File: config.mk
export PLATFORM = ihp-sg13g2
export DESIGN_NAME = compressor_feed_ctrl
export DESIGN_NICKNAME = d
export VERILOG_FILES = /design/src/rtl/compressor_feed_ctrl.sv
export SDC_FILE = /design/constraint.sdc
export NUM_CORES = 1
export LEC_CHECK = 0
export ABC_AREA = 1
export BUFFER_PORTS_ARGS = -buffer_cell sg13g2_buf_2
export CAP_MARGIN = 15
export CORE_MARGIN = 20
export CORE_UTILIZATION = 50
export CTS_CLUSTER_DIAMETER = 200
export DETAILED_ROUTE_END_ITERATION = 16
export GPL_TIMING_DRIVEN = 0
export PLACE_DENSITY = 0.87
export SKIP_CTS_REPAIR_TIMING = 1
export SYNTH_ARGS = -nofsm -noshare
export SYNTH_HDL_FRONTEND = slang
export SYNTH_SLANG_ARGS = --single-unit
File: constraint.sdc
create_clock -name clk -period 2.8 [get_ports clk]
set_clock_uncertainty 0.05 [all_clocks]
set_input_delay 0 -clock clk [delete_from_list [all_inputs] [get_ports clk]]
set_output_delay 0 -clock clk [all_outputs]
set_load 0.1 [all_outputs]
File: src/rtl/compressor_feed_ctrl.sv
// Column-beat feeder for a serial compressor harness: shifts DEPTH column beats
// into the lanes, waits out the compressor latency, then holds the result until taken.
module compressor_feed_ctrl #(
  parameter int unsigned LANES = 32,
  parameter int unsigned DEPTH = 32,
  parameter int unsigned OUT_W = 37,
  parameter int unsigned LAT   = 0
) (
  input  logic             clk,
  input  logic             rst_n,
  input  logic             in_valid,
  output logic             in_ready,
  input  logic [LANES-1:0] in_col,
  output logic             shift_en,
  output logic [LANES-1:0] shift_bits,
  input  logic [OUT_W-1:0] dst,
  output logic             res_valid,
  input  logic             res_ready,
  output logic [OUT_W-1:0] res_data,
  output logic             busy,
  output logic [15:0]      done_cnt
);

  localparam int unsigned BCNT_W = 6;
  localparam int unsigned WCNT_W = 4;
  localparam int unsigned DONE_W = 16;

  typedef enum logic [1:0] {IDLE, LOAD, WAIT, HOLD} state_t;

  state_t              state, state_next;
  logic [BCNT_W-1:0]   beat_cnt, beat_cnt_next;
  logic [WCNT_W-1:0]   wait_cnt, wait_cnt_next;
  logic                res_valid_next;
  logic [OUT_W-1:0]    res_data_next;
  logic [DONE_W-1:0]   done_cnt_next;
  logic                busy_next;

  // Beat acceptance is combinational so the harness shifts on the accepting edge;
  // gating with rst_n keeps the input closed while reset is held.
  assign in_ready   = rst_n & ((state == IDLE) | (state == LOAD));
  assign shift_en   = in_valid & in_ready;
  assign shift_bits = shift_en ? in_col : LANES'(0);

  // State and registered outputs
  always_ff @(posedge clk or negedge rst_n) begin
    if (!rst_n) begin
      state     <= IDLE;
      beat_cnt  <= '0;
      wait_cnt  <= '0;
      res_valid <= 1'b0;
      res_data  <= '0;
      done_cnt  <= '0;
      busy      <= 1'b0;
    end else begin
      state     <= state_next;
      beat_cnt  <= beat_cnt_next;
      wait_cnt  <= wait_cnt_next;
      res_valid <= res_valid_next;
      res_data  <= res_data_next;
      done_cnt  <= done_cnt_next;
      busy      <= busy_next;
    end
  end

  // Next-state and next-output logic
  always_comb begin
    state_next     = state;
    beat_cnt_next  = beat_cnt;
    wait_cnt_next  = wait_cnt;
    res_valid_next = res_valid;
    res_data_next  = res_data;
    done_cnt_next  = done_cnt;

    unique case (state)
      IDLE: begin
        if (shift_en) begin
          if (DEPTH == 1) begin
            state_next = WAIT;
          end else begin
            state_next    = LOAD;
            beat_cnt_next = BCNT_W'(1);
          end
        end
      end
      LOAD: begin
        if (shift_en) begin
          if (beat_cnt == BCNT_W'(DEPTH - 1)) begin
            state_next    = WAIT;
            beat_cnt_next = '0;
          end else begin
            beat_cnt_next = beat_cnt + BCNT_W'(1);
          end
        end
      end
      WAIT: begin
        if (wait_cnt == WCNT_W'(LAT)) begin
          state_next     = HOLD;
          wait_cnt_next  = '0;
          res_data_next  = dst;
          res_valid_next = 1'b1;
        end else begin
          wait_cnt_next = wait_cnt + WCNT_W'(1);
        end
      end
      HOLD: begin
        if (res_ready) begin
          state_next     = IDLE;
          res_valid_next = 1'b0;
          done_cnt_next  = done_cnt + DONE_W'(1);
        end
      end
      default: state_next = IDLE;
    endcase

    busy_next = (state_next != IDLE);
  end

endmodule
### Word level (Yosys, flattened, before mapping)

Cells that the tools add are included.

* register bits after elaboration: 67
* input port bits: 73
* output and inout bits: 89
* logic and storage cells: 45

* $add $sub $neg: 3
* eq/ne operators: 8
* mux-type cells: 15
* bitwise gates (word level): 3
* reduce and logical (&&, ||, !) cells: 9

Operators with widths (count)
* $mux 32: 1
* $mux 6: 3
* $add 16x1->16 const B: 1
* $pmux 6 s2: 1
* $mux 2: 5
* $ne 2x2->1 const B: 4
* $pmux 2 s4: 1
* $add 6x1->6 const B: 1
* $eq 6x5->1 const B: 1
* $reduce_and 3->1: 2
* $reduce_bool 2->1: 3
* $add 4x1->4 const B: 1
* $eq 2x2->1 const B: 2
* $logic_not 4->1: 1
* $mux 4: 1
* $reduce_and 2->1: 2
* $and 1x1->1: 2
* $eq 2x1->1 const B: 1
* $logic_not 2->1: 1
* $mux 1: 2
* $pmux 1 s2: 1
* $or 1x1->1: 1

### Depth between registers and ports, before layout

Gate-level depths: netlist of the first run.

* depth in word-level cells: 7
* depth in mapped cells: 10

### Worst setup path after synthesis of the first run

Ideal clock, no wire load.

* path type: register to register
* start point: register state[1]
* end point: register beat_cnt[4]
* library setup time: 0.123 ns
* arrival: 2.268 ns
* setup slack: 0.359 ns
* stages on the path, launching flop included: 11
* path through: dfrbpq_1 > nor2b_1 > nand2_1 > inv_1 > nand2_1 > o21ai_1 > o21ai_1 > a21oi_1 > inv_1 > a21oi_1 > a21oi_1

* longest elaborated chain between the ends: 6

RTL lines
* from (decl): line 30 `state_t state, state_next;`
* from (signal assigned): line 55 `state <= state_next;`
* $eq 2x1->1 or $logic_not 2->1 (tied branches): line 40 `assign in_ready = rst_n & ((state == IDLE) | (state == LOAD));`
* $or 1x1->1 (*): line 40
* $and 1x1->1 (*): line 40
* net in_ready: line 12 `output logic in_ready,`
* $and 1x1->1 (*): line 41 `assign shift_en = in_valid & in_ready;`
* net shift_en: line 14 `output logic shift_en,`
* $ne 2x2->1 (no line)
* $reduce_and 3->1 (no line) (*)
* to (signal assigned): line 56 `beat_cnt <= beat_cnt_next;`
* to (decl): line 31 `logic [BCNT_W-1:0] beat_cnt, beat_cnt_next;`

The timed path passes the listed nets; every way through them passes the cells marked *.
A chain may end at the register's enable or synchronous reset.

### Worst setup path after layout of the first run

* start point: input port rst_n
* end point: output port shift_bits[25]

* longest elaborated chain between the ends: 3

RTL lines
* from (decl): line 10 `input logic rst_n,`
* $and 1x1->1: line 40
* $and 1x1->1: line 41
* $mux 32: line 42 `assign shift_bits = shift_en ? in_col : LANES'(0);`
* to (decl): line 15 `output logic [LANES-1:0] shift_bits,`

No other way between the ends.

==> flow_summary.html, run 1 <==
<table>
<tr><th>Metric</th><th>Value</th></tr>
<tr><th colspan="2">Run status</th></tr>
<tr><td>Status</td><td>finished, violations left</td></tr>
<tr><td>Violated checks</td><td>max-fanout violations</td></tr>
<tr><th colspan="2">Logic synthesis</th></tr>
<tr><td>Netlist cell types</td><td>22</td></tr>
<tr><td>Part of the Yosys area used for sequential elements</td><td>0.625</td></tr>
<tr><td>Total standard cell area after synthesis</td><td>5250 um2</td></tr>
<tr><td>XOR/XNOR Fraction of Synth Area</td><td>0.0304</td></tr>
<tr><td>Gate count of the mapped netlist</td><td>252</td></tr>
<tr><td>Multiplexer share of the synthesized area</td><td>0.128</td></tr>
<tr><td>Main combinational cell family by area after synthesis</td><td>simple AND/OR/NAND/NOR gates</td></tr>
<tr><td>Proportion of netlist area held by the largest area contributor</td><td>0.625</td></tr>
<tr><td>Number of nets produced by synthesis</td><td>325</td></tr>
<tr><td>Number of warnings printed during yosys synthesis</td><td>1</td></tr>
<tr><td>Number of register bits inferred by synthesis</td><td>67</td></tr>
<tr><td>Avg Synthesized Cell Area</td><td>20.8 um2</td></tr>
<tr><td>Main area contributors after synthesis</td><td>sg13g2_dfrbpq_1 62%, sg13g2_mux2_1 13%, sg13g2_nor2b_1 6.9%</td></tr>
<tr><td>Post-synthesis compound-gate area fraction</td><td>0.0325</td></tr>
<tr><td>Largest area contributor in the netlist</td><td>sg13g2_dfrbpq_1</td></tr>
<tr><td>Share of synthesized cell area in and, or, nand and nor gates</td><td>0.148</td></tr>
<tr><th colspan="2">Worst hold path</th></tr>
<tr><td>Worst hold path class</td><td>in -&gt; reg</td></tr>
<tr><th colspan="2">GRT</th></tr>
<tr><td>Vias in the first global route</td><td>2448</td></tr>
<tr><td>Antenna violations before repair</td><td>0</td></tr>
<tr><td>First-pass GRT wire length</td><td>18300 um</td></tr>
<tr><td>Global Route Usage Sum</td><td>0.0844</td></tr>
<tr><td>Grt total ovfl</td><td>0</td></tr>
<tr><td>Largest net degree at the start of global routing</td><td>17</td></tr>
<tr><th colspan="2">Routing</th></tr>
<tr><td>First-pass iteration count of the detailed router</td><td>4</td></tr>
<tr><td>Post-Route WL</td><td>15500 um</td></tr>
<tr><td>Total via count in the routed design</td><td>2717</td></tr>
<tr><td>Wirelength per Cell</td><td>30.9 um</td></tr>
<tr><td>DR DRC count</td><td>0</td></tr>
<tr><td>Post-detailed-route via-to-cell ratio</td><td>5.42</td></tr>
<tr><td>Metal2 WL</td><td>9180 um</td></tr>
<tr><td>Final antenna-violating net count</td><td>0</td></tr>
<tr><td>Metal4 wire length</td><td>382 um</td></tr>
<tr><td>Metal3 wirelength from detailed routing</td><td>5910 um</td></tr>
<tr><td>Number of DRC markers after the initial detailed-route iteration</td><td>250</td></tr>
<tr><th colspan="2">Cells and area</th></tr>
<tr><td>Ant. Diodes</td><td>0</td></tr>
<tr><td>Layout overhead on the synthesized area</td><td>51.5%</td></tr>
<tr><td>Proportion of layout cells with a drive suffix above 1</td><td>0.365</td></tr>
<tr><td>Post-route cell area</td><td>7960 um2</td></tr>
<tr><td>Final layout net count</td><td>563</td></tr>
<tr><td>Number of filler cells placed in the layout</td><td>341</td></tr>
<tr><th colspan="2">Floorplanning</th></tr>
<tr><td>Area enclosed by the die boundary</td><td>20300 um2</td></tr>
<tr><td>Initial Util</td><td>0.523</td></tr>
<tr><td>Cell Rows</td><td>26</td></tr>
<tr><td>N_taps</td><td>0</td></tr>
<tr><td>Number of primary I/O pins</td><td>162</td></tr>
<tr><td>Die Ht</td><td>142 um</td></tr>
<tr><td>Die extent in x</td><td>142 um</td></tr>
<tr><td>Core ar.</td><td>10000 um2</td></tr>
<tr><th colspan="2">Placement</th></tr>
<tr><td>Pre-CTS setup slack</td><td>0.994 ns</td></tr>
<tr><td>I/O Buffers</td><td>161</td></tr>
<tr><td>Total cell area at the placement stage</td><td>6840 um2</td></tr>
<tr><td>Half-perimeter wire length of the detailed placement result</td><td>10300 um</td></tr>
<tr><td>Final estimated routing congestion in global placement</td><td>0.503</td></tr>
<tr><th colspan="2">Power</th></tr>
<tr><td>Largest vdd supply drop</td><td>10.2 mV</td></tr>
<tr><td>Leakage Power</td><td>211 nW</td></tr>
<tr><td>Total power density per cell area</td><td>567 nW/um2</td></tr>
<tr><th colspan="2">CTS</th></tr>
<tr><td>Clock transition at path regs</td><td>0.03 ns</td></tr>
<tr><td>Max Buffers Root-to-Sink</td><td>2</td></tr>
<tr><td>Clock buffer count from CTS</td><td>17</td></tr>
<tr><td>Worst-Skew Late Latency</td><td>0.32 ns</td></tr>
<tr><td>Root Buffer</td><td>sg13g2_buf_4</td></tr>
<tr><td>Clock tree from TritonCTS</td><td>built</td></tr>
<tr><td>CTS H-tree lvls</td><td>4</td></tr>
<tr><td>Clock Sinks</td><td>67</td></tr>
<tr><th colspan="2">Critical path</th></tr>
<tr><td>Worst path required time</td><td>2.75 ns</td></tr>
<tr><td>Endpoint of the lowest-slack register-to-register path</td><td>done_cnt[14]</td></tr>
<tr><td>Critical path startpoint category</td><td>input pin</td></tr>
<tr><td>Crit path from</td><td>rst_n</td></tr>
<tr><td>Critical path endpoint category</td><td>output pin</td></tr>
<tr><td>Startpoint of the worst-slack reg-to-reg timing path</td><td>state[1]</td></tr>
<tr><td>Setup crit end</td><td>shift_bits[25]</td></tr>
<tr><td>Reg2reg path depth</td><td>9</td></tr>
<tr><td>Slack of the worst reg-to-reg path</td><td>1.01 ns</td></tr>
<tr><td>Endpoint arrival time on the critical path</td><td>1.88 ns</td></tr>
<tr><td>Worst setup path class</td><td>in -&gt; out</td></tr>
<tr><td>Largest fanout of any net on the critical path</td><td>8</td></tr>
<tr><th colspan="2">STA</th></tr>
<tr><td>Sum of negative setup slack</td><td>0 ns</td></tr>
<tr><td>Worst setup margin</td><td>0.869 ns</td></tr>
<tr><td>Final setup fails</td><td>0</td></tr>
<tr><td>Final Hold Violating Endpoints</td><td>0</td></tr>
<tr><td>Slew Limit Fails</td><td>0</td></tr>
<tr><td>Post-layout minimum cycle time</td><td>1.93 ns</td></tr>
<tr><td>Transition time at the pin with the least slew margin</td><td>0.306 ns</td></tr>
<tr><td>Highest achievable clock rate</td><td>518 MHz</td></tr>
<tr><td>Unrepaired setup endpoints after global routing</td><td>no</td></tr>
<tr><td>Number of max-fanout violations in the final report</td><td>1</td></tr>
<tr><td>Crit share post-route</td><td>0.690</td></tr>
<tr><td>Relative slew slack</td><td>0.878</td></tr>
<tr><th colspan="2">Job</th></tr>
<tr><td>Max-capacitance violation count</td><td>0</td></tr>
</table>
## per-stage QoR
| step | instances | power (mW) | util | hold WS, ns |
|---|---|---|---|---|
| 4_1_cts | 461 | 4.43 | 0.727 | -0.195 |
| 2_1_floorplan | 252 | 3.31 | - | 0.0470 |
| 6_report | 501 | 4.52 | 0.792 | 0.186 |
| 5_1_grt | 501 | 4.63 | 0.792 | 0.173 |
| 3_3_place_gp | 413 | 3.67 | 0.668 | 0.139 |
| 3_5_place_dp | 431 | 3.70 | 0.681 | 0.141 |
## cells in the mapped netlist, drive strengths merged
cell type  number
a21o            2
or2             1
mux2           37
nor4            2
a21oi          13
nor2           13
nand2b          1
inv            26
nand2          13
dfrbpq         67
xor2            4
o21ai           3
nand4           4
buf             7
nand3           7
nor2b          40
nor3            5
xnor2           7
## flip-flops by register name (all words and copies together) (netlist names)
signal	cells
busy	1
state	2
done_cnt	16
res_valid	1
wait_cnt	4
res_data	37
beat_cnt	6
## worst min path at each step
stage               slack, ns  cells past startpoint     from      endpoint
finish                   0.19                      3  dst[29]  res_data[29]
global route             0.17                      3  dst[14]  res_data[14]
CTS                     -0.20                      2  dst[15]  res_data[15]
detailed placement       0.14                      2  dst[29]  res_data[29]
global placement         0.14                      2  dst[28]  res_data[28]
floorplan                0.05                      0    rst_n   beat_cnt[0]
## metal layers
layer / track usage / share of wire / up-vias
Metal1: - / - / 1366
Metal4: 0 / 0.025 / 0
Metal5: 0 / 0 / -
Metal3: 0.116 / 0.38 / 51
Metal2: 0.237 / 0.59 / 1300
## worst max-delay path, cell delays in order
cell and delay (ns):
sg13g2_dlygate4sd3_1 0.34, sg13g2_buf_2 0.10, sg13g2_buf_1 0.17, sg13g2_buf_1 0.24, sg13g2_nor2b_1 0.17, sg13g2_nand2_1 0.19
sg13g2_buf_1 0.14, sg13g2_buf_1 0.14, sg13g2_nor2b_1 0.12, sg13g2_buf_2 0.26
## cell families after synthesis
| group | after synthesis |
|---|---|
| xor+xnor | 11 |
| simple gates | 86 |
| buf+inv | 33 |
| compound gates | 18 |
| mux | 37 |
| flops | 67 |
## cells in the final DEF, fill, tap and decap left out, types with 7 or more instances in the layout
cell / count
sg13g2_nand2_1: 12
sg13g2_buf_1: 25
sg13g2_mux2_1: 37
sg13g2_dlygate4sd3_1: 40
sg13g2_nand3_1: 7
sg13g2_buf_8: 16
sg13g2_a21oi_1: 13
sg13g2_dfrbpq_1: 67
sg13g2_nor2b_1: 40
sg13g2_buf_2: 161
sg13g2_inv_1: 39
sg13g2_nor2_1: 12
sg13g2_xnor2_1: 7
## final cells by class
| class | count | area, um2 | area share |
|---|---|---|---|
| clock buffer | 17 | 392 | 0.0492 |
| buffer | 7 | 50.8 | 0.00638 |
| clock inverter | 13 | 70.8 | 0.00889 |
| inverter | 26 | 142 | 0.0178 |
| multi-input combinational | 152 | 1780 | 0.223 |
| sequential | 67 | 3280 | 0.412 |
| timing repair buffer | 219 | 2240 | 0.282 |
## where the power goes
part,switching (mW),internal [mW]
clock network,0.284,0.443
logic,1.43,0.441
registers,0.148,1.77
total,1.86,2.65
No activity file was read; power rests on OpenSTA's default activity.
==> run 2: changes to the inputs <==
CORE_UTILIZATION = 42   (was 50)
PLACE_DENSITY = 0.77   (was 0.87)
clock period = 1.6 ns   (was 2.8 ns; I/O delays follow)
==> run 2 against run 1 <==
Compared with the run above: the run still ends with max-fanout violations unresolved; sequential cell count is the same; utilization shrank 10 points; combinational power grew 75%; clock-buffer cell count grew 2; global-route usage shrank 1.0 points; total power grew 75%; sequential power grew 74%; design area grew 2.2%; final cell count grew 3.2%; worst setup slack lost 0.81 ns; critical path depth shrank 1; critical path type is now reg -> reg.
==> flow_summary.html, run 2 (synthesis results as in run 1) <==
<table>
<tr><th>Metric</th><th>Value</th></tr>
<tr><th colspan="2">Run status</th></tr>
<tr><td>Status</td><td>finished, violations left (unchanged)</td></tr>
<tr><td>Violated checks</td><td>max-fanout violations (unchanged)</td></tr>
<tr><th colspan="2">GRT</th></tr>
<tr><td>Routing usage on Metal4</td><td>0 (unchanged)</td></tr>
<tr><td>Metal2 track utilization from global routing</td><td>0.197 (was 0.237)</td></tr>
<tr><td>Metal3 track demand over resource in global routing</td><td>0.111 (was 0.116)</td></tr>
<tr><td>Busiest layer in global routing</td><td>Metal2 (unchanged)</td></tr>
<tr><td>Grt total ovfl</td><td>0 (unchanged)</td></tr>
<tr><td>Vias in the first global route</td><td>2510 (was 2448)</td></tr>
<tr><td>Global Route Usage Sum</td><td>0.0742 (was 0.0844)</td></tr>
<tr><td>First-pass GRT wire length</td><td>18600 um (was 18300 um)</td></tr>
<tr><td>Largest net degree at the start of global routing</td><td>17 (unchanged)</td></tr>
<tr><td>Antenna violations before repair</td><td>0 (unchanged)</td></tr>
<tr><th colspan="2">Routing</th></tr>
<tr><td>First-pass iteration count of the detailed router</td><td>4 (unchanged)</td></tr>
<tr><td>Final antenna-violating net count</td><td>0 (unchanged)</td></tr>
<tr><td>Metal4 wire length</td><td>104 um (was 382 um)</td></tr>
<tr><td>Metal3 wirelength from detailed routing</td><td>5430 um (was 5910 um)</td></tr>
<tr><td>Metal2 WL</td><td>9110 um (was 9180 um)</td></tr>
<tr><td>Post-Route WL</td><td>14700 um (was 15500 um)</td></tr>
<tr><td>DR DRC count</td><td>0 (unchanged)</td></tr>
<tr><td>Wirelength per Cell</td><td>28.3 um (was 30.9 um)</td></tr>
<tr><td>Number of DRC markers after the initial detailed-route iteration</td><td>113 (was 250)</td></tr>
<tr><td>Total via count in the routed design</td><td>2662 (was 2717)</td></tr>
<tr><td>Post-detailed-route via-to-cell ratio</td><td>5.15 (was 5.42)</td></tr>
<tr><th colspan="2">Placement</th></tr>
<tr><td>Dpl cells</td><td>432 (was 431)</td></tr>
<tr><td>Half-perimeter wire length of the detailed placement result</td><td>10500 um (was 10300 um)</td></tr>
<tr><td>Final estimated routing congestion in global placement</td><td>0.589 (was 0.503)</td></tr>
<tr><td>I/O Buffers</td><td>161 (unchanged)</td></tr>
<tr><td>Pre-CTS setup slack</td><td>-0.164 ns (was 0.994 ns)</td></tr>
<tr><th colspan="2">Critical path</th></tr>
<tr><td>Most frequent CP cell</td><td>sg13g2_nand3_1 (was sg13g2_buf_1)</td></tr>
<tr><td>Critical path startpoint category</td><td>flop (was input pin)</td></tr>
<tr><td>Cells along the critical path</td><td>nand2_2 &gt; nor2_2 &gt; nand3_1 &gt; nor3_2 &gt; nand4_1 &gt; buf_4 &gt; nor4_2 &gt; nand3_1 &gt; nor2b_1 (was dlygate4sd3_1 &gt; buf_2 &gt; buf_1 &gt; buf_1 &gt; nor2b_1 &gt; nand2_1 &gt; buf_1 &gt; buf_1 &gt; nor2b_1 &gt; buf_2)</td></tr>
<tr><td>Worst setup path class</td><td>reg -&gt; reg (was in -&gt; out)</td></tr>
<tr><td>Cell with the biggest individual delay on the critical path</td><td>sg13g2_dfrbpq_2 (was sg13g2_dlygate4sd3_1)</td></tr>
<tr><td>Largest fanout of any net on the critical path</td><td>5 (was 8)</td></tr>
<tr><td>Endpoint arrival time on the critical path</td><td>1.71 ns (was 1.88 ns)</td></tr>
<tr><td>Max incr delay on CP</td><td>0.21 ns (was 0.34 ns)</td></tr>
<tr><td>Critical path endpoint category</td><td>flop (was output pin)</td></tr>
<tr><td>Worst path required time</td><td>1.76 ns (was 2.75 ns)</td></tr>
<tr><th colspan="2">Floorplanning</th></tr>
<tr><td>Die extent in x</td><td>152 um (was 142 um)</td></tr>
<tr><td>Cell Rows</td><td>28 (was 26)</td></tr>
<tr><td>Area enclosed by the die boundary</td><td>23100 um2 (was 20300 um2)</td></tr>
<tr><td>Die Ht</td><td>152 um (was 142 um)</td></tr>
<tr><td>N_taps</td><td>0 (unchanged)</td></tr>
<tr><td>Number of primary I/O pins</td><td>162 (unchanged)</td></tr>
<tr><td>Initial Util</td><td>0.446 (was 0.523)</td></tr>
<tr><td>Core ar.</td><td>11800 um2 (was 10000 um2)</td></tr>
<tr><th colspan="2">Cells and area</th></tr>
<tr><td>Ant. Diodes</td><td>0 (unchanged)</td></tr>
<tr><td>Final layout net count</td><td>577 (was 563)</td></tr>
<tr><td>Largest regs</td><td>res_data x37, done_cnt x16, beat_cnt x6 (unchanged)</td></tr>
<tr><td>Sequential cell area</td><td>3290 um2 (was 3280 um2)</td></tr>
<tr><td>Largest register by flop count</td><td>res_data (unchanged)</td></tr>
<tr><td>Commonest non-fill, non-tap cells in the layout</td><td>161 x sg13g2_buf_2, 61 x sg13g2_dfrbpq_1, 40 x sg13g2_dlygate4sd3_1 (was 161 x sg13g2_buf_2, 67 x sg13g2_dfrbpq_1, 40 x sg13g2_nor2b_1, 40 x sg13g2_dlygate4sd3_1, 39 x sg13g2_inv_1)</td></tr>
<tr><td>Max FFs per register</td><td>37 (unchanged)</td></tr>
<tr><td>Layout overhead on the synthesized area</td><td>54.9% (was 51.5%)</td></tr>
<tr><td>End-of-flow core utilization</td><td>0.690 (was 0.792)</td></tr>
<tr><td>Number of filler cells placed in the layout</td><td>540 (was 341)</td></tr>
<tr><td>Proportion of layout cells with a drive suffix above 1</td><td>0.385 (was 0.365)</td></tr>
<tr><td>Cell Count, Final, Fillers Out</td><td>517 (was 501)</td></tr>
<tr><td>Most common library cell in the layout ignoring fill and taps</td><td>sg13g2_buf_2 (unchanged)</td></tr>
<tr><td>Total area of multi-input combinational cells</td><td>1800 um2 (was 1780 um2)</td></tr>
<tr><th colspan="2">STA</th></tr>
<tr><td>Worst setup margin</td><td>0.0564 ns (was 0.869 ns)</td></tr>
<tr><td>Final setup fails</td><td>0 (unchanged)</td></tr>
<tr><td>Hold Slack</td><td>0.163 ns (was 0.186 ns)</td></tr>
<tr><td>Slew Limit Fails</td><td>0 (unchanged)</td></tr>
<tr><td>Final Hold Violating Endpoints</td><td>0 (unchanged)</td></tr>
<tr><td>Highest achievable clock rate</td><td>648 MHz</td></tr>
<tr><td>Transition time at the pin with the least slew margin</td><td>0.253 ns (was 0.306 ns)</td></tr>
<tr><td>Post-layout minimum cycle time</td><td>1.54 ns</td></tr>
<tr><td>Relative slew slack</td><td>0.899 (was 0.878)</td></tr>
<tr><td>Crit share post-route</td><td>0.965</td></tr>
<tr><td>Number of max-fanout violations in the final report</td><td>1 (unchanged)</td></tr>
<tr><td>Unrepaired setup endpoints after global routing</td><td>yes (was no)</td></tr>
<tr><th colspan="2">Power</th></tr>
<tr><td>Largest vdd supply drop</td><td>11.3 mV (was 10.2 mV)</td></tr>
<tr><td>Leakage Power</td><td>299 nW (was 211 nW)</td></tr>
<tr><td>Total power draw</td><td>7.90 mW (was 4.52 mW)</td></tr>
<tr><td>Total power density per cell area</td><td>971 nW/um2 (was 567 nW/um2)</td></tr>
<tr><th colspan="2">CTS</th></tr>
<tr><td>Root Buffer</td><td>sg13g2_buf_4 (unchanged)</td></tr>
<tr><td>CTS H-tree lvls</td><td>4 (unchanged)</td></tr>
<tr><td>Max Buffers Root-to-Sink</td><td>2 (unchanged)</td></tr>
<tr><td>Worst-Skew Late Latency</td><td>0.33 ns (was 0.32 ns)</td></tr>
<tr><td>Clock Sinks</td><td>67 (unchanged)</td></tr>
<tr><td>Clock tree from TritonCTS</td><td>built (unchanged)</td></tr>
<tr><td>Clock transition at path regs</td><td>0.03 ns (about the same)</td></tr>
<tr><td>Clock buffer count from CTS</td><td>17 (unchanged)</td></tr>
<tr><th colspan="2">Job</th></tr>
<tr><td>Max-capacitance violation count</td><td>0 (unchanged)</td></tr>
<tr><th colspan="2">Worst hold path</th></tr>
<tr><td>Worst hold path class</td><td>in -&gt; async (was in -&gt; reg)</td></tr>
</table>
run 2: critical path: cells and delay by family, from the launching register on:
family | cells | cell delay [ns]
flops | 1 | 0.21
simple gates | 8 | 1.05
buf+inv | 1 | 0.12
run 2: worst paths after layout:
kind	startpoint	endpoint	slack, ns	cells past startpoint
hold reg to reg	done_cnt[15]	done_cnt[15]	0.23	1
hold / removal	rst_n	res_data[3]	0.16	3
setup / recovery	state[1]	done_cnt[13]	0.06	9
min in group clk	dst[26]	res_data[26]	0.17	3
max in group asynchronous	rst_n	res_data[30]	0.92	5
setup reg to reg	state[1]	done_cnt[13]	0.06	9
run 2: power breakdown:
group	total, mW	internal, mW	switching [mW]
Sequential	3.34	3.11	0.237
Clock	1.29	0.791	0.501
Combinational	3.27	0.789	2.48
Total	7.90	4.69	3.21
run 2: cell type report:
class                           instances  area share
Inverter                               26      0.0181
Sequential cell                        67       0.405
Multi-Input combinational cell        152       0.221
Buffer                                  7     0.00624
Clock buffer                           19      0.0500
Timing Repair Buffer                  233       0.291
Clock inverter                         13     0.00870
run 2: stage by stage:
| step | area (um2) | setup TNS (ns) |
|---|---|---|
| 3_3_place_gp | 6750 | -3.61 |
| 4_1_cts | 7360 | -1.90 |
| 5_1_grt | 8140 | -0.161 |
| 2_1_floorplan | 5290 | -1.02 |
| 3_5_place_dp | 6890 | -1.58 |
| 6_report | 8140 | 0 |
run 2: layer usage:
metal	vias to the layer above	part of all wire
Metal1	1399	-
Metal2	1226	0.62
Metal3	35	0.37
Metal4	2	0.0071
Metal5	-	0.00048
==> run 3: changes to the inputs <==
CORE_UTILIZATION = 47   (was 42)
PLACE_DENSITY = 0.82   (was 0.77)
clock period = 1.77 ns   (was 1.6 ns; I/O delays follow)
==> run 3 against run 2 <==
Compared with the run above: the run still ends with max-fanout violations unresolved; combinational power shrank 10%; clock-buffer cell count did not move; via count unchanged; non-clock buffer count decreased by 11; critical path depth did not move; design area decreased by 1.5%; register-to-register slack improved by 0.098 ns; hold slack got worse by 0.0015 ns; worst setup slack gained 0.098 ns; die area shrank 7.9%; sequential share of layout area up 0.56 points; critical endpoint is now res_data[33]; largest power group unchanged.
==> flow_summary.html, run 3 (synthesis results as in run 1) <==
<table>
<tr><th>Metric</th><th>Value</th></tr>
<tr><th colspan="2">Floorplanning</th></tr>
<tr><td>Area enclosed by the die boundary</td><td>21200 um2 (was 23100 um2)</td></tr>
<tr><td>Die Ht</td><td>146 um (was 152 um)</td></tr>
<tr><td>Initial Util</td><td>0.490 (was 0.446)</td></tr>
<tr><td>N_taps</td><td>0 (unchanged)</td></tr>
<tr><td>Cell Rows</td><td>27 (was 28)</td></tr>
<tr><td>Die extent in x</td><td>146 um (was 152 um)</td></tr>
<tr><td>Core ar.</td><td>10700 um2 (was 11800 um2)</td></tr>
<tr><td>Number of primary I/O pins</td><td>162 (unchanged)</td></tr>
<tr><th colspan="2">Cells and area</th></tr>
<tr><td>Commonest non-fill, non-tap cells in the layout</td><td>165 x sg13g2_buf_2, 64 x sg13g2_dfrbpq_1, 39 x sg13g2_nor2b_1, 39 x sg13g2_dlygate4sd3_1, 38 x sg13g2_inv_1 (was 161 x sg13g2_buf_2, 61 x sg13g2_dfrbpq_1, 40 x sg13g2_dlygate4sd3_1)</td></tr>
<tr><td>Largest regs</td><td>res_data x37, done_cnt x16, beat_cnt x6 (unchanged)</td></tr>
<tr><td>Max FFs per register</td><td>37 (unchanged)</td></tr>
<tr><td>Most common library cell in the layout ignoring fill and taps</td><td>sg13g2_buf_2 (unchanged)</td></tr>
<tr><td>Layout overhead on the synthesized area</td><td>52.5% (was 54.9%)</td></tr>
<tr><td>Final layout net count</td><td>566 (was 577)</td></tr>
<tr><td>Largest register by flop count</td><td>res_data (unchanged)</td></tr>
<tr><td>Cell Count, Final, Fillers Out</td><td>506 (was 517)</td></tr>
<tr><td>Number of filler cells placed in the layout</td><td>463 (was 540)</td></tr>
<tr><td>Ant. Diodes</td><td>0 (unchanged)</td></tr>
<tr><td>Proportion of layout cells with a drive suffix above 1</td><td>0.381 (was 0.385)</td></tr>
<tr><th colspan="2">Run status</th></tr>
<tr><td>Status</td><td>finished, violations left (unchanged)</td></tr>
<tr><td>Violated checks</td><td>max-fanout violations (unchanged)</td></tr>
<tr><th colspan="2">Critical path</th></tr>
<tr><td>Cell with the biggest individual delay on the critical path</td><td>sg13g2_dfrbpq_1 (was sg13g2_dfrbpq_2)</td></tr>
<tr><td>Max incr delay on CP</td><td>0.24 ns (was 0.21 ns)</td></tr>
<tr><td>Cells along the critical path</td><td>inv_1 &gt; nor2_1 &gt; inv_1 &gt; nor2_1 &gt; buf_1 &gt; buf_2 &gt; buf_1 &gt; buf_2 &gt; mux2_1 (was nand2_2 &gt; nor2_2 &gt; nand3_1 &gt; nor3_2 &gt; nand4_1 &gt; buf_4 &gt; nor4_2 &gt; nand3_1 &gt; nor2b_1)</td></tr>
<tr><td>Critical path startpoint category</td><td>flop (unchanged)</td></tr>
<tr><td>Critical path endpoint category</td><td>flop (unchanged)</td></tr>
<tr><td>Largest fanout of any net on the critical path</td><td>8 (was 5)</td></tr>
<tr><td>Endpoint arrival time on the critical path</td><td>1.78 ns (was 1.71 ns)</td></tr>
<tr><td>Worst path required time</td><td>1.93 ns (was 1.76 ns)</td></tr>
<tr><td>Startpoint of the worst-slack reg-to-reg timing path</td><td>state[1] (unchanged)</td></tr>
<tr><td>Worst setup path class</td><td>reg -&gt; reg (unchanged)</td></tr>
<tr><td>Crit path from</td><td>state[1] (unchanged)</td></tr>
<tr><th colspan="2">CTS</th></tr>
<tr><td>Worst-Skew Late Latency</td><td>0.33 ns (about the same)</td></tr>
<tr><td>Max Buffers Root-to-Sink</td><td>2 (unchanged)</td></tr>
<tr><td>Clock Sinks</td><td>67 (unchanged)</td></tr>
<tr><td>Clock transition at path regs</td><td>0.03 ns (about the same)</td></tr>
<tr><td>Root Buffer</td><td>sg13g2_buf_4 (unchanged)</td></tr>
<tr><td>Clock buffer count from CTS</td><td>17 (unchanged)</td></tr>
<tr><td>Clock tree from TritonCTS</td><td>built (unchanged)</td></tr>
<tr><td>CTS H-tree lvls</td><td>4 (unchanged)</td></tr>
<tr><th colspan="2">GRT</th></tr>
<tr><td>Grt total ovfl</td><td>0 (unchanged)</td></tr>
<tr><td>Antenna violations before repair</td><td>0 (unchanged)</td></tr>
<tr><td>Global Route Usage Sum</td><td>0.0816 (was 0.0742)</td></tr>
<tr><td>First-pass GRT wire length</td><td>18700 um (was 18600 um)</td></tr>
<tr><td>Vias in the first global route</td><td>2539 (was 2510)</td></tr>
<tr><td>Largest net degree at the start of global routing</td><td>17 (unchanged)</td></tr>
<tr><th colspan="2">STA</th></tr>
<tr><td>Crit share post-route</td><td>0.913 (was 0.965)</td></tr>
<tr><td>Highest achievable clock rate</td><td>619 MHz (was 648 MHz)</td></tr>
<tr><td>Number of max-fanout violations in the final report</td><td>1 (unchanged)</td></tr>
<tr><td>Final setup fails</td><td>0 (unchanged)</td></tr>
<tr><td>Slew Limit Fails</td><td>0 (unchanged)</td></tr>
<tr><td>Final Hold Violating Endpoints</td><td>0 (unchanged)</td></tr>
<tr><td>Unrepaired setup endpoints after global routing</td><td>no (was yes)</td></tr>
<tr><td>Post-layout minimum cycle time</td><td>1.62 ns (was 1.54 ns)</td></tr>
<tr><td>Relative slew slack</td><td>0.906 (was 0.899)</td></tr>
<tr><td>Sum of negative setup slack</td><td>0 ns (unchanged)</td></tr>
<tr><td>Transition time at the pin with the least slew margin</td><td>0.235 ns (was 0.253 ns)</td></tr>
<tr><th colspan="2">Routing</th></tr>
<tr><td>Number of DRC markers after the initial detailed-route iteration</td><td>130 (was 113)</td></tr>
<tr><td>Wirelength per Cell</td><td>27.7 um (was 28.3 um)</td></tr>
<tr><td>Final antenna-violating net count</td><td>0 (unchanged)</td></tr>
<tr><td>DR DRC count</td><td>0 (unchanged)</td></tr>
<tr><td>Post-Route WL</td><td>14000 um (was 14700 um)</td></tr>
<tr><td>Post-detailed-route via-to-cell ratio</td><td>5.26 (was 5.15)</td></tr>
<tr><td>First-pass iteration count of the detailed router</td><td>4 (unchanged)</td></tr>
<tr><td>Total via count in the routed design</td><td>2662 (unchanged)</td></tr>
<tr><th colspan="2">Power</th></tr>
<tr><td>Total power density per cell area</td><td>887 nW/um2 (was 971 nW/um2)</td></tr>
<tr><td>Leakage Power</td><td>238 nW (was 299 nW)</td></tr>
<tr><td>Largest vdd supply drop</td><td>9.08 mV (was 11.3 mV)</td></tr>
<tr><th colspan="2">Placement</th></tr>
<tr><td>Dpl cells</td><td>433 (was 432)</td></tr>
<tr><td>Final estimated routing congestion in global placement</td><td>0.539 (was 0.589)</td></tr>
<tr><td>I/O Buffers</td><td>161 (unchanged)</td></tr>
<tr><td>Half-perimeter wire length of the detailed placement result</td><td>10500 um (about the same)</td></tr>
<tr><th colspan="2">Worst hold path</th></tr>
<tr><td>Worst hold path class</td><td>in -&gt; async (unchanged)</td></tr>
<tr><th colspan="2">Job</th></tr>
<tr><td>Max-capacitance violation count</td><td>0 (unchanged)</td></tr>
</table>
[run 3: worst paths after layout]
path	depth (start not counted)	slack (ns)	end
worst max register to register	9	0.15	res_data[33]
worst max-delay path	9	0.15	res_data[33]
worst min register to register	2	0.23	beat_cnt[5]
worst min-delay path	3	0.16	wait_cnt[3]
min in group clk	3	0.17	res_data[35]
max in group asynchronous	5	1.07	res_valid
[run 3: final cells by class]
cell class | count | area [um2] | area share
clock buffer | 19 | 406 | 0.0507
buffer | 7 | 50.8 | 0.00634
multi-input combinational | 152 | 1790 | 0.223
inverter | 26 | 147 | 0.0183
timing repair buffer | 222 | 2260 | 0.283
clock inverter | 13 | 70.8 | 0.00883
sequential | 67 | 3290 | 0.410
[run 3: where the power goes]
group          switching (mW)  internal [mW]
combinational            2.23          0.701
clock                   0.434          0.715
sequential              0.219           2.80
total                    2.88           4.22
[run 3: critical path, delay by kind of cell (launching register included)]
family | cells | cell delay, ns
buffers and inverters | 6 | 0.79
DFF | 1 | 0.24
and+or+nand+nor | 2 | 0.21
muxes | 1 | 0.20
[run 3: through the flow]
| step | utilization | total power, mW | cell area [um2] | hold WS, ns | worst slack [ns] |
|---|---|---|---|---|---|
| global placement | 0.627 | 5.82 | 6730 | 0.139 | -0.119 |
| finish | 0.747 | 7.10 | 8010 | 0.161 | 0.154 |
| global route | 0.747 | 7.31 | 8010 | 0.145 | 0.000336 |
| CTS | 0.685 | 7.05 | 7350 | -0.203 | -0.0207 |
| floorplan | - | 5.24 | 5270 | 0.0470 | 0.0994 |
| detailed placement | 0.641 | 5.89 | 6880 | 0.140 | -0.00728 |
[run 3: metal layers]
metal	global-route usage	wire length (um)	share of wire
Metal2	0.237	8940	0.64
Metal3	0.106	4790	0.34
Metal4	0	288	0.021
Metal5	0	0	0
